`src/rtl/bitwise_arbiter.sv`:
```
// bitwise_arbiter: two-requester round-robin arbiter and sequencer for the
// shared 16-bit bitwise/shift unit. It grants one requester, drives the
// combinational unit from registers for one cycle, captures the result and
// holds it on a response channel tagged with the requester ID.
//
// Optional build macro: BITWISE_ARB_STATUS_EN adds the rsp_zero/rsp_neg flags.
//
// Handshake rules: a transfer happens on a rising edge where valid and ready
// are both high. reqN_ready is asserted only in IDLE and only for the granted
// requester. Once raised, rsp_valid stays high and rsp_* stay stable until
// the edge where rsp_ready is also high. rsp_ready has no effect while
// rsp_valid is low.
module bitwise_arbiter #(
  parameter int DATA_W = 16,
  parameter int RES_W  = 32
) (
  input  logic              clk,
  input  logic              rst_n,
  input  logic              req0_valid,
  output logic              req0_ready,
  input  logic [2:0]        req0_op,
  input  logic [DATA_W-1:0] req0_a,
  input  logic [DATA_W-1:0] req0_b,
  input  logic              req1_valid,
  output logic              req1_ready,
  input  logic [2:0]        req1_op,
  input  logic [DATA_W-1:0] req1_a,
  input  logic [DATA_W-1:0] req1_b,
  output logic [2:0]        bu_op_sel,
  output logic [DATA_W-1:0] bu_a,
  output logic [DATA_W-1:0] bu_b,
  input  logic [RES_W-1:0]  bu_result,
  output logic              rsp_valid,
  input  logic              rsp_ready,
  output logic [RES_W-1:0]  rsp_result,
  output logic              rsp_id,
  output logic              rsp_err,
`ifdef BITWISE_ARB_STATUS_EN
  output logic              rsp_zero,
  output logic              rsp_neg,
`endif
  output logic [1:0]        dbg_state,
  output logic              busy
);

  typedef enum logic [1:0] {
    IDLE = 2'd0,
    EXEC = 2'd1,
    RESP = 2'd2
  } state_t;

  state_t state;
  state_t state_nxt;
  logic   last_grant;
  logic   grant0;
  logic   grant1;

  // Grant logic: a lone requester always wins; on a tie the one not served last wins.
  always_comb begin
    grant0 = 1'b0;
    grant1 = 1'b0;
    if (state == IDLE) begin
      if (req0_valid && req1_valid) begin
        grant0 = last_grant;
        grant1 = !last_grant;
      end else begin
        grant0 = req0_valid;
        grant1 = req1_valid;
      end
    end
  end

  assign req0_ready = grant0;
  assign req1_ready = grant1;
  assign busy       = (state != IDLE);
  assign dbg_state  = state;

  // Next-state logic: IDLE -> EXEC on a grant, EXEC -> RESP always, RESP -> IDLE on handshake.
  always_comb begin
    state_nxt = state;
    case (state)
      IDLE:    if (grant0 || grant1) state_nxt = EXEC;
      EXEC:    state_nxt = RESP;
      RESP:    if (rsp_ready) state_nxt = IDLE;
      default: state_nxt = IDLE;
    endcase
  end

  // State register.
  always_ff @(posedge clk or negedge rst_n) begin
    if (!rst_n) begin
      state <= IDLE;
    end else begin
      state <= state_nxt;
    end
  end

  // Datapath: latch operands at grant, capture the unit result in EXEC, retire on handshake.
  always_ff @(posedge clk or negedge rst_n) begin
    if (!rst_n) begin
      bu_op_sel  <= 3'b000;
      bu_a       <= '0;
      bu_b       <= '0;
      rsp_valid  <= 1'b0;
      rsp_result <= '0;
      rsp_id     <= 1'b0;
      rsp_err    <= 1'b0;
      last_grant <= 1'b1;
    end else begin
      case (state)
        IDLE: begin
          if (grant0) begin
            bu_op_sel  <= req0_op;
            bu_a       <= req0_a;
            bu_b       <= req0_b;
            rsp_id     <= 1'b0;
            last_grant <= 1'b0;
          end else if (grant1) begin
            bu_op_sel  <= req1_op;
            bu_a       <= req1_a;
            bu_b       <= req1_b;
            rsp_id     <= 1'b1;
            last_grant <= 1'b1;
          end
        end
        EXEC: begin
          rsp_result <= bu_result;
          rsp_err    <= (bu_op_sel == 3'b111);
          rsp_valid  <= 1'b1;
        end
        RESP: begin
          if (rsp_ready) rsp_valid <= 1'b0;
        end
        default: begin
          rsp_valid <= 1'b0;
        end
      endcase
    end
  end

`ifdef BITWISE_ARB_STATUS_EN
  // Status flags are taken from the same unit result captured in EXEC.
  always_ff @(posedge clk or negedge rst_n) begin
    if (!rst_n) begin
      rsp_zero <= 1'b0;
      rsp_neg  <= 1'b0;
    end else if (state == EXEC) begin
      rsp_zero <= (bu_result == '0);
      rsp_neg  <= bu_result[RES_W-1];
    end
  end
`endif

endmodule

```
`config.mk`:
```
export PLATFORM = asap7
export DESIGN_NAME = bitwise_arbiter
export DESIGN_NICKNAME = d
export VERILOG_FILES = /design/src/rtl/bitwise_arbiter.sv
export SDC_FILE = /design/constraint.sdc
export NUM_CORES = 1
export LEC_CHECK = 0
export ABC_AREA = 1
export BUFFER_PORTS_ARGS = -buffer_cell BUFx4_ASAP7_75t_R
export CAP_MARGIN = 20
export CORE_MARGIN = 1
export CORE_UTILIZATION = 45
export CORNER = TC
export CTS_CLUSTER_SIZE = 30
export DETAILED_ROUTE_END_ITERATION = 12
export HOLD_SLACK_MARGIN = 2.0
export PLACE_DENSITY = 0.88
export REMOVE_ABC_BUFFERS = 1
export SYNTH_ARGS = -nofsm -noshare
export SYNTH_HDL_FRONTEND = slang
export SYNTH_SLANG_ARGS = --single-unit
```
`constraint.sdc`:
```
# times in ps, capacitances in fF
create_clock -name clk -period 210 [get_ports clk]
set_input_delay 10.5 -clock clk [delete_from_list [all_inputs] [get_ports clk]]
set_output_delay 10.5 -clock clk [all_outputs]
set_load 2 [all_outputs]
```
==> flow_metrics.py, run 1 <==
metrics = {
    "drt": {
        "wl_mm": 1.97,
        "vias_per_cell": 6.20,
        "drtAntennaViolNets": 0,
        "drt_iter0_drc": 114,
        "num_vias": 5937,
        "drc_errors": 0,
        "wl_per_cell_um": 2.06,
        "drtPass1Iterations": 4,
    },
    "clocking": {
        "worstSkewPairLatency_ps": 62,
        "path_clk_slew_ps": 24,
        "clk_root_buffer_cell": "BUFx4",
        "cts.path.max_buffers": 2,
        "cts-buffers-inserted": 9,
        "cts_tree": "done",
        "cts_sinks": 73,
        "h-tree-depth": 3,
    },
    "synth": {
        "ys.warnings.count": 1,
        "synth_seq_cells": 73,
        "syn_inst": 436,
        "synth_area_um2": 57.8,
        "avgSynthCellArea_um2": 0.133,
        "synth-seq-area-share_pct": 47.9,
        "synth_cell_types": 19,
    },
    "floorplanning": {
        "rows": 41,
        "fp.dieW_um": 13.3,
        "die_h_um": 13.3,
        "dieArea_um2": 178,
        "start_util_pct": 46.2,
        "core_area_um2": 125,
        "io_pins": 182,
    },
    "grt": {
        "m3_usage_pct": 28.7,
        "grt_pass1_vias": 5807,
        "grt_first_pass_wirelength_mm": 3.00,
        "use_m4_pct": 6.24,
        "grt_overflow": 0,
        "grt_max_degree": 36,
        "use_m2_pct": 26.1,
        "grt.busiest_layer": "M3",
        "grt_usage_pct": 13.3,
    },
    "critical_path": {
        "crit_path_max_fanout": 6,
        "worstPathArrival_ps": 278,
        "worstSetupStartpointType": "flip-flop",
        "reg2reg_depth": 8,
        "critPathRequiredTime_ps": 254,
        "timing.rr.start": "last_grant",
        "worstPathCellList": "INVx2 -> BUFx3 -> AOI21x1 -> OAI21x1 -> BUFx6f -> BUFx12f -> NAND2x2 -> OAI21x1",
        "startpoint": "last_grant",
        "critical_path.max_stage_delay_ps": 70,
        "cp-end-kind": "flip-flop",
        "cpMostUsedCell": "OAI21x1",
        "cp_slowest_cell": "DFFASRHQNx1",
        "crit_type": "flip-flop to flip-flop",
    },
    "timing": {
        "setup_slack_ps": -24.1,
        "finalSetupViolCount": 75,
        "tns_ps": -1234,
        "rsz0062_at_grt": "true",
        "hold_viol": 0,
        "timing.fmax_mhz": 4270,
        "period_share_pct": 111,
        "period_needed_ps": 234,
        "worst_slew_pin_slew_ps": 129,
        "slew_viol_final": 0,
        "max_slew_margin_pct": 59.8,
        "skew_ps": 3.94,
    },
    "placement": {
        "dp_worst_setup_slack_ps": -8.99,
        "dp_hpwl_mm": 1.18,
        "placed_area_um2": 82.2,
        "place_congestion": 0.562,
        "port_buffers": 181,
    },
    "pwr": {
        "ir_worst_vdd_uv": 22400,
        "power_w": 0.00322,
        "p_leak_nw": 82.8,
        "powerDensity_nw_per_um2": 31800,
    },
    "worst_hold_path": {
        "hp-start": "bu_result[0]",
        "holdCritPathClass": "input pin to flip-flop",
        "holdPathStages": 4,
    },
    "cells_and_area": {
        "drive_above_1_share_pct": 50.2,
        "antennaDiodeCount": 0,
        "seq_area_um2": 27.7,
        "multi_input_area_um2": 23.9,
        "post-route-cell-area_um2": 101,
        "fill_cells": 445,
        "nets": 978,
        "area_growth_syn_to_layout_pct": 75.5,
    },
    "job": {
        "maxCapViolCount": 0,
    },
    "outcome": {
        "status": "finished, violations left",
        "violations": "setup timing",
    },
}
-- registers in the layout, summed over array words and instances, names as in the netlist --
| name | cells |
|---|---|
| rsp_result | 32 |
| bu_a | 16 |
| bu_b | 16 |
| bu_op_sel | 3 |
| dbg_state | 2 |
| last_grant | 1 |
| rsp_err | 1 |
| rsp_id | 1 |
| rsp_valid | 1 |
-- through the flow --
step | util (%) | hold slack, ps | std cells
after floorplan | - | -16.2 | 480
after global placement | 65.8 | 28.7 | 768
after detailed placement | 65.8 | 28.8 | 768
after CTS | 79.3 | 2.46 | 945
after global routing | 81.2 | 2.10 | 958
final | 81.2 | 4.27 | 958
-- cell type report --
cell class / count / area share [%]
tap: 82 / 2.36
multi-input combinational: 221 / 23.6
timing repair buffer: 380 / 37.0
inverter: 113 / 4.98
clock buffer: 12 / 1.35
clock inverter: 4 / 0.302
tie: 73 / 3.15
sequential: 73 / 27.3
-- cells in the final DEF (no fill, tap or decap) --
master	count
BUFx4	186
BUFx2	151
INVx1	109
DFFASRHQNx1	73
TIEHIx1	73
AND3x1	67
AOI21x1	38
OAI21x1	38
NAND2x2	37
AO21x1	35
BUFx6f	25
BUFx12f	12
BUFx3	11
INVx3	4
BUFx10	3
INVx2	2
NAND2x1	2
NOR2x2	2
INVx4	2
BUFx4f	2
OA22x2	1
OR4x1	1
BUFx8	1
BUFx5	1
-- report_power, final --
group,switching (W),total [W],internal (W)
combinational,0.00109,0.00216,0.00106
clock,0.000146,0.000272,0.000125
sequential,0.0000721,0.000795,0.000723
-- metal layers --
layer	vias to the layer above	wire length, um
M1	2148	-
M2	3117	574
M3	594	1010
M4	78	313
M5	0	77
M6	0	0
M7	-	0
-- cell families after synthesis --
kind of cell,count (synthesis),synth area share [%]
flip-flops,73,47.9
AO/OA/AOI/OAI,112,20.9
AND/OR/NAND/NOR,109,17.7
other,1,0.0757
buffers and inverters,141,13.4
-- what timing repair did --
action                     4_1_cts  5_1_grt
setup endpoints to repair       42       76
hold endpoints to repair        98        7
pin swaps                       10       30
setup buffers                   12        0
gates cloned                     6        7
resized for setup               70       31
hold buffers                   143        7
-- Yosys cell counts (all sizes together) --
| library cell | instances | area, um2 |
|---|---|---|
| AO21 | 35 | 3.06 |
| NAND2 | 39 | 4.05 |
| AOI21 | 38 | 4.43 |
| INV | 113 | 4.99 |
| NOR2 | 2 | 0.233 |
| OR4 | 1 | 0.102 |
| DFFASRHQN | 73 | 27.7 |
| BUF | 28 | 2.76 |
| OA22 | 1 | 0.146 |
| OAI21 | 38 | 4.43 |
| TIEHI | 1 | 0.0437 |
| AND3 | 67 | 5.86 |
-- worst max-delay path, delay by kind of cell (launching register included) --
| kind | cells | cell delay (ps) |
|---|---|---|
| buf+inv | 4 | 87 |
| flops | 1 | 70 |
| compound gates | 3 | 41 |
| simple gates | 1 | 10 |
-- final timing paths --
kind / endpoint / slack [ps]
min in group asynchronous: bu_op_sel[0] / 16
worst max-delay path: bu_a[1] / -24
max in group asynchronous: last_grant / 102
worst max register to register: bu_a[1] / -24
worst min register to register: rsp_err / 56
worst min-delay path: rsp_result[0] / 4
Note: power is estimated with default switching activity, not from simulation.
==> inputs of run 2 (changes only) <==
- CORE_UTILIZATION: 45 -> 54
- PLACE_DENSITY: 0.88 -> 0.95
- clock period: 210 -> 290 ps (I/O delays scaled with it)
==> run 2 against run 1 <==
Effect of this change: the flow now finishes without violations; worst hold slack better by 4.5 ps; sequential share of layout area rose by 1.7 points; register-to-register slack improved by 38 ps; non-clock buffer count shrank 6; final cell count down 1.3%; sequential power down 27%; clock power shrank 24%; final area fell by 5.9%; die area decreased by 14%; critical path type is now flip-flop to output pin; critical endpoint is now req0_ready; largest cell class unchanged.
==> flow_metrics.py, run 2 (synthesized netlist as in run 1, its figures left out) <==
metrics = {
    "pwr": {
        "power_frac_clock_pct": 9.5,
        "seq_power_share_pct": 26.6,
        "switchingPower_w": 0.000890,
        "p_comb_share_pct": 63.8,
        "powerDensity_nw_per_um2": 22700,
        "p_leak_nw": 72.1,
        "ir_worst_vdd_uv": 11400,
        "p_sw_share_pct": 41.0,
        "p_int_w": 0.00128,
    },
    "critical_path": {
        "critical-path-top-delay-family": "flip-flops",
        "crit_path_max_fanout": 18,
        "rrSetupSlack_ps": 14,
        "worstSetupStartpointType": "flip-flop",
        "cp_slowest_cell": "DFFASRHQNx1",
        "timing.rr.start": "dbg_state[0]",
        "critical_path.max_stage_delay_ps": 77,
        "reg2reg_depth": 8,
        "worstPathArrival_ps": 267,
        "reg2reg_to": "bu_b[7]",
        "cp.depth": 4,
        "crit_type": "flip-flop to output pin",
        "worstPathCellList": "NAND2x2 -> AOI21x1 -> BUFx12 -> BUFx4",
        "crit_buf_inv": 2,
        "critPathRequiredTime_ps": 276,
        "cp-end-kind": "output pin",
    },
    "placement": {
        "port_buffers": 181,
        "dp_hpwl_mm": 1.07,
        "placed_area_um2": 80.0,
        "place_congestion": 0.561,
    },
    "cells_and_area": {
        "seq_area_um2": 27.7,
        "final_cell_mix": "185 x BUFx2, 184 x BUFx4, 111 x INVx1",
        "layout_commonest_cell": "BUFx2",
        "multi_input_area_um2": 22.3,
        "largest_reg_flops": 32,
        "fill_cells": 327,
        "regMostFlops": "rsp_result",
        "drive_above_1_share_pct": 46.6,
        "final_core_util_pct": 90.2,
        "reg_top3": "rsp_result x32, bu_a x16, bu_b x16",
        "nets": 972,
        "area_growth_syn_to_layout_pct": 65.2,
        "antennaDiodeCount": 0,
        "post-route-cell-area_um2": 95.4,
    },
    "timing": {
        "slew_viol_final": 0,
        "period_share_pct": 97.1,
        "skew_ps": 5.89,
        "hold_viol": 0,
        "period_needed_ps": 281,
        "finalSetupViolCount": 0,
        "timing.fmax_mhz": 3550,
        "whs_ps": 8.72,
        "max_slew_margin_pct": 30.4,
        "worst_slew_pin_slew_ps": 223,
    },
    "outcome": {
        "status": "finished clean",
    },
    "floorplanning": {
        "start_util_pct": 54.6,
        "io_pins": 182,
        "die_h_um": 12.3,
        "core_area_um2": 106,
        "fp.dieW_um": 12.3,
        "rows": 38,
        "dieArea_um2": 152,
    },
    "drt": {
        "wl_per_cell_um": 2.05,
        "num_vias": 5976,
        "drtAntennaViolNets": 0,
        "wl_mm": 1.94,
        "drt_iter0_drc": 165,
        "drtPass1Iterations": 3,
        "drc_errors": 0,
        "vias_per_cell": 6.32,
    },
    "clocking": {
        "cts-buffers-inserted": 9,
        "worstSkewPairLatency_ps": 65,
        "clk_root_buffer_cell": "BUFx2",
        "cts.path.max_buffers": 2,
        "cts_tree": "done",
        "cts_sinks": 73,
        "h-tree-depth": 3,
        "path_clk_slew_ps": 39,
    },
    "grt": {
        "grt_overflow": 0,
        "grt_first_pass_wirelength_mm": 2.87,
        "grt_usage_pct": 14.9,
        "grt_pass1_vias": 5658,
        "grt_max_degree": 52,
    },
    "worst_hold_path": {
        "holdCritPathClass": "input pin to flip-flop",
        "hp-start": "req0_b[12]",
        "holdPathStages": 5,
        "whs_endpoint": "bu_b[12]",
    },
    "job": {
        "maxCapViolCount": 0,
    },
}
run 2: what timing repair did:
item	CTS	global route
pin swaps	1	1
hold endpoints to repair	121	18
resized for setup	3	5
hold buffers	154	22
gates cloned	1	1
setup buffers	2	2
setup endpoints to repair	1	4
run 2: how the worst max path moves through the flow:
stage                    to  slack (ps)    startpoint
2_1_floorplan       bu_a[0]        -169  dbg_state[1]
3_3_place_gp       bu_b[10]          49  dbg_state[1]
3_5_place_dp        bu_b[3]          44  dbg_state[1]
4_1_cts        dbg_state[1]           5  dbg_state[1]
5_1_grt          req1_ready        -0.9    last_grant
6_report         req0_ready           9  dbg_state[0]
run 2: cell type report:
cell class              count  area share [%]
inverters                 113            5.24
clock buffers              14            1.70
clock inverters             2           0.183
multi-input cells         221            23.4
well taps                  76            2.32
repair buffers            374            34.8
flip-flops and latches     73            29.0
tie cells                  73            3.35
run 2: metal layers:
layer	up-vias	track usage, %	wire length (um)
M7	-	0	0
M4	81	6.38	352
M3	681	31.1	981
M2	3078	31.4	535
M1	2136	-	-
M6	0	0	0
M5	0	4.24	70
run 2: worst reg2reg max path, stage delays in order (launching register included):
cell and delay [ps]:
DFFASRHQNx1 77, NAND2x2 28, BUFx3 26, INVx4 14, OAI21x1 15, BUFx6f 42
NAND2x1 26, OAI21x1 12, BUFx2 20
run 2: power by group through the flow:
stage	Clock [W]	Sequential [W]	Combinational (W)
2_1_floorplan	0	0.000591	0.000772
3_3_place_gp	0	0.000582	0.00115
6_report	0.000206	0.000578	0.00139
5_1_grt	0.000216	0.000584	0.00144
3_5_place_dp	0	0.000586	0.00117
4_1_cts	0.000205	0.000572	0.00133
run 2: metrics by stage:
stage / instances / power [W] / setup TNS [ps] / setup slack, ps
floorplan: 480 / 0.00136 / -8681 / -169
global placement: 748 / 0.00174 / 0 / 49.1
detailed placement: 748 / 0.00175 / 0 / 44.3
CTS: 921 / 0.00210 / 0 / 4.78
global route: 946 / 0.00224 / -1.09 / -0.869
finish: 946 / 0.00217 / 0 / 8.55
==> inputs of run 3 (changes only) <==
- GPL_TIMING_DRIVEN: unset -> 0
- HOLD_SLACK_MARGIN: 2.0 -> unset
==> run 3 against run 2 <==
Effect of this change: sequential power grew 0.7%; final area rose by 2.8%; core utilization up 2.6 points; sequential share of layout area fell by 0.80 points; count of clock-buffer cells in the layout decreased by 3; non-clock buffer count is 22 higher; combinational power is 4% higher; register-to-register slack got worse by 9 ps; maximum frequency decreased by 1.2%; via count is 7.0% higher; largest power group unchanged.
==> flow_metrics.py, run 3 (synthesized netlist as in run 1, its figures left out) <==
metrics = {
    "placement": {
        "dp_hpwl_mm": 1.09,
        "port_buffers": 181,
        "place_congestion": 0.557,
        "place_inst": 746,
    },
    "pwr": {
        "p_int_w": 0.00127,
        "p_comb_share_pct": 65.3,
        "p_sw_share_pct": 42.8,
        "seq_power_share_pct": 26.1,
        "ir_worst_vdd_uv": 15700,
        "power_frac_clock_pct": 8.5,
        "p_leak_nw": 75.8,
        "powerDensity_nw_per_um2": 22700,
        "power_w": 0.00223,
        "switchingPower_w": 0.000952,
    },
    "critical_path": {
        "critical-path-top-delay-family": "flip-flops",
        "worstPathArrival_ps": 340,
        "crit_type": "flip-flop to flip-flop",
        "cp-end-kind": "flip-flop",
        "critical_path.max_stage_delay_ps": 86,
        "cpMostUsedCell": "BUFx3",
        "critPathRequiredTime_ps": 345,
        "crit_path_max_fanout": 19,
        "worstPathCellList": "NAND2x2 -> BUFx3 -> BUFx3 -> NOR2x2 -> AOI21x1 -> OAI21x1 -> BUFx2",
        "cp_slowest_cell": "DFFASRHQNx1",
        "worstSetupStartpointType": "flip-flop",
        "crit_buf_inv": 3,
        "rrSetupSlack_ps": 5,
    },
    "floorplanning": {
        "io_pins": 182,
        "die_h_um": 12.3,
        "fp.dieW_um": 12.3,
        "core_area_um2": 106,
        "dieArea_um2": 152,
        "start_util_pct": 54.6,
        "rows": 38,
    },
    "drt": {
        "vias_per_cell": 6.58,
        "drt_iter0_drc": 181,
        "num_vias": 6392,
        "drc_errors": 0,
        "drtAntennaViolNets": 0,
        "wl_per_cell_um": 2.33,
        "drtPass1Iterations": 3,
        "wl_mm": 2.27,
    },
    "grt": {
        "grt_pass1_vias": 5923,
        "grt_max_degree": 50,
        "grt_first_pass_wirelength_mm": 3.05,
        "grt_overflow": 0,
        "grt_usage_pct": 16.1,
    },
    "clocking": {
        "cts_sinks": 73,
        "cts-buffers-inserted": 9,
        "path_clk_slew_ps": 40,
        "worstSkewPairLatency_ps": 70,
        "h-tree-depth": 3,
        "cts.path.max_buffers": 2,
        "clk_root_buffer_cell": "BUFx2",
        "cts_tree": "done",
    },
    "job": {
        "maxCapViolCount": 0,
    },
    "cells_and_area": {
        "regMostFlops": "rsp_result",
        "area_growth_syn_to_layout_pct": 69.9,
        "largest_reg_flops": 32,
        "final_cell_mix": "195 x BUFx2, 179 x BUFx4, 110 x INVx1",
        "reg_top3": "rsp_result x32, bu_a x16, bu_b x16",
        "antennaDiodeCount": 0,
        "finalNonFillerCells": 971,
        "drive_above_1_share_pct": 48.2,
        "nets": 997,
        "layout_commonest_cell": "BUFx2",
    },
    "timing": {
        "finalSetupViolCount": 0,
        "slew_viol_final": 0,
        "worst_slew_pin_slew_ps": 149,
        "period_share_pct": 98.3,
        "max_slew_margin_pct": 53.3,
        "tns_ps": 0,
        "period_needed_ps": 285,
        "hold_viol": 0,
        "timing.fmax_mhz": 3510,
        "skew_ps": 6.32,
    },
    "outcome": {
        "status": "finished clean",
    },
    "worst_hold_path": {
        "holdCritPathClass": "input pin to flip-flop",
    },
}
[run 3: stage by stage]
step                      hold WS [ps]  area [um2]  util [%]  setup WS [ps]
after floorplan                  -12.2        58.2         -           -169
after global placement            48.0        78.9      74.5           -246
after detailed placement          48.1        80.6      76.2           -173
after CTS                        -12.9        95.5      90.2           1.45
after global routing             0.307        98.2      92.8          -3.94
final                             4.42        98.2      92.8           5.06
[run 3: tightest hold or removal path, delay by kind of cell]
| family | cells | cell delay, ps |
|---|---|---|
| buffers and inverters | 3 | 59 |
| AO/OA/AOI/OAI | 2 | 21 |
[run 3: what timing repair did]
action | 4_1_cts | 5_1_grt
endpoints found under the hold margin | 141 | 21
setup endpoints to repair | 77 | 21
hold buffers | 157 | 29
pin swaps | 4 | 2
gates resized for setup | 8 | 6
setup buffers | 16 | 6
cloned | 2 | 1
[run 3: power groups by stage]
stage	sequential, W	combinational (W)	clock, W
finish	0.000582	0.00145	0.000190
global route	0.000587	0.00150	0.000197
CTS	0.000572	0.00137	0.000183
detailed placement	0.000602	0.00118	0
global placement	0.000598	0.00117	0
floorplan	0.000591	0.000772	0
[run 3: area by class of cell]
class | instances | area, um2
Clock buffer | 11 | 1.06
Clock inverter | 5 | 0.437
Fill cell | 274 | 7.67
Inverter | 113 | 5.07
Multi-Input combinational cell | 223 | 22.6
Sequential cell | 73 | 27.7
Tap cell | 76 | 2.22
Tie cell | 73 | 3.19
Timing Repair Buffer | 396 | 35.8
Timing Repair inverter | 1 | 0.0875
[run 3: metal layers]
| layer | GRT usage, % | routed length [um] |
|---|---|---|
| M3 | 34.9 | 1170 |
| M7 | 0 | 0 |
| M6 | 0 | 0 |
| M2 | 31.0 | 566 |
| M5 | 4.57 | 109 |
| M4 | 8.36 | 423 |
[run 3: path summary, 6_finish.rpt]
check / startpoint / to / cells after the start
worst min register to register: rsp_err / rsp_err / 1
min in group asynchronous: rst_n / rsp_result[24] / 4
max in group asynchronous: rst_n / rsp_err / 5
worst max-delay path: dbg_state[0] / bu_b[8] / 7
worst min-delay path: req1_op[2] / bu_op_sel[2] / 5
worst max register to register: dbg_state[0] / bu_b[8] / 7
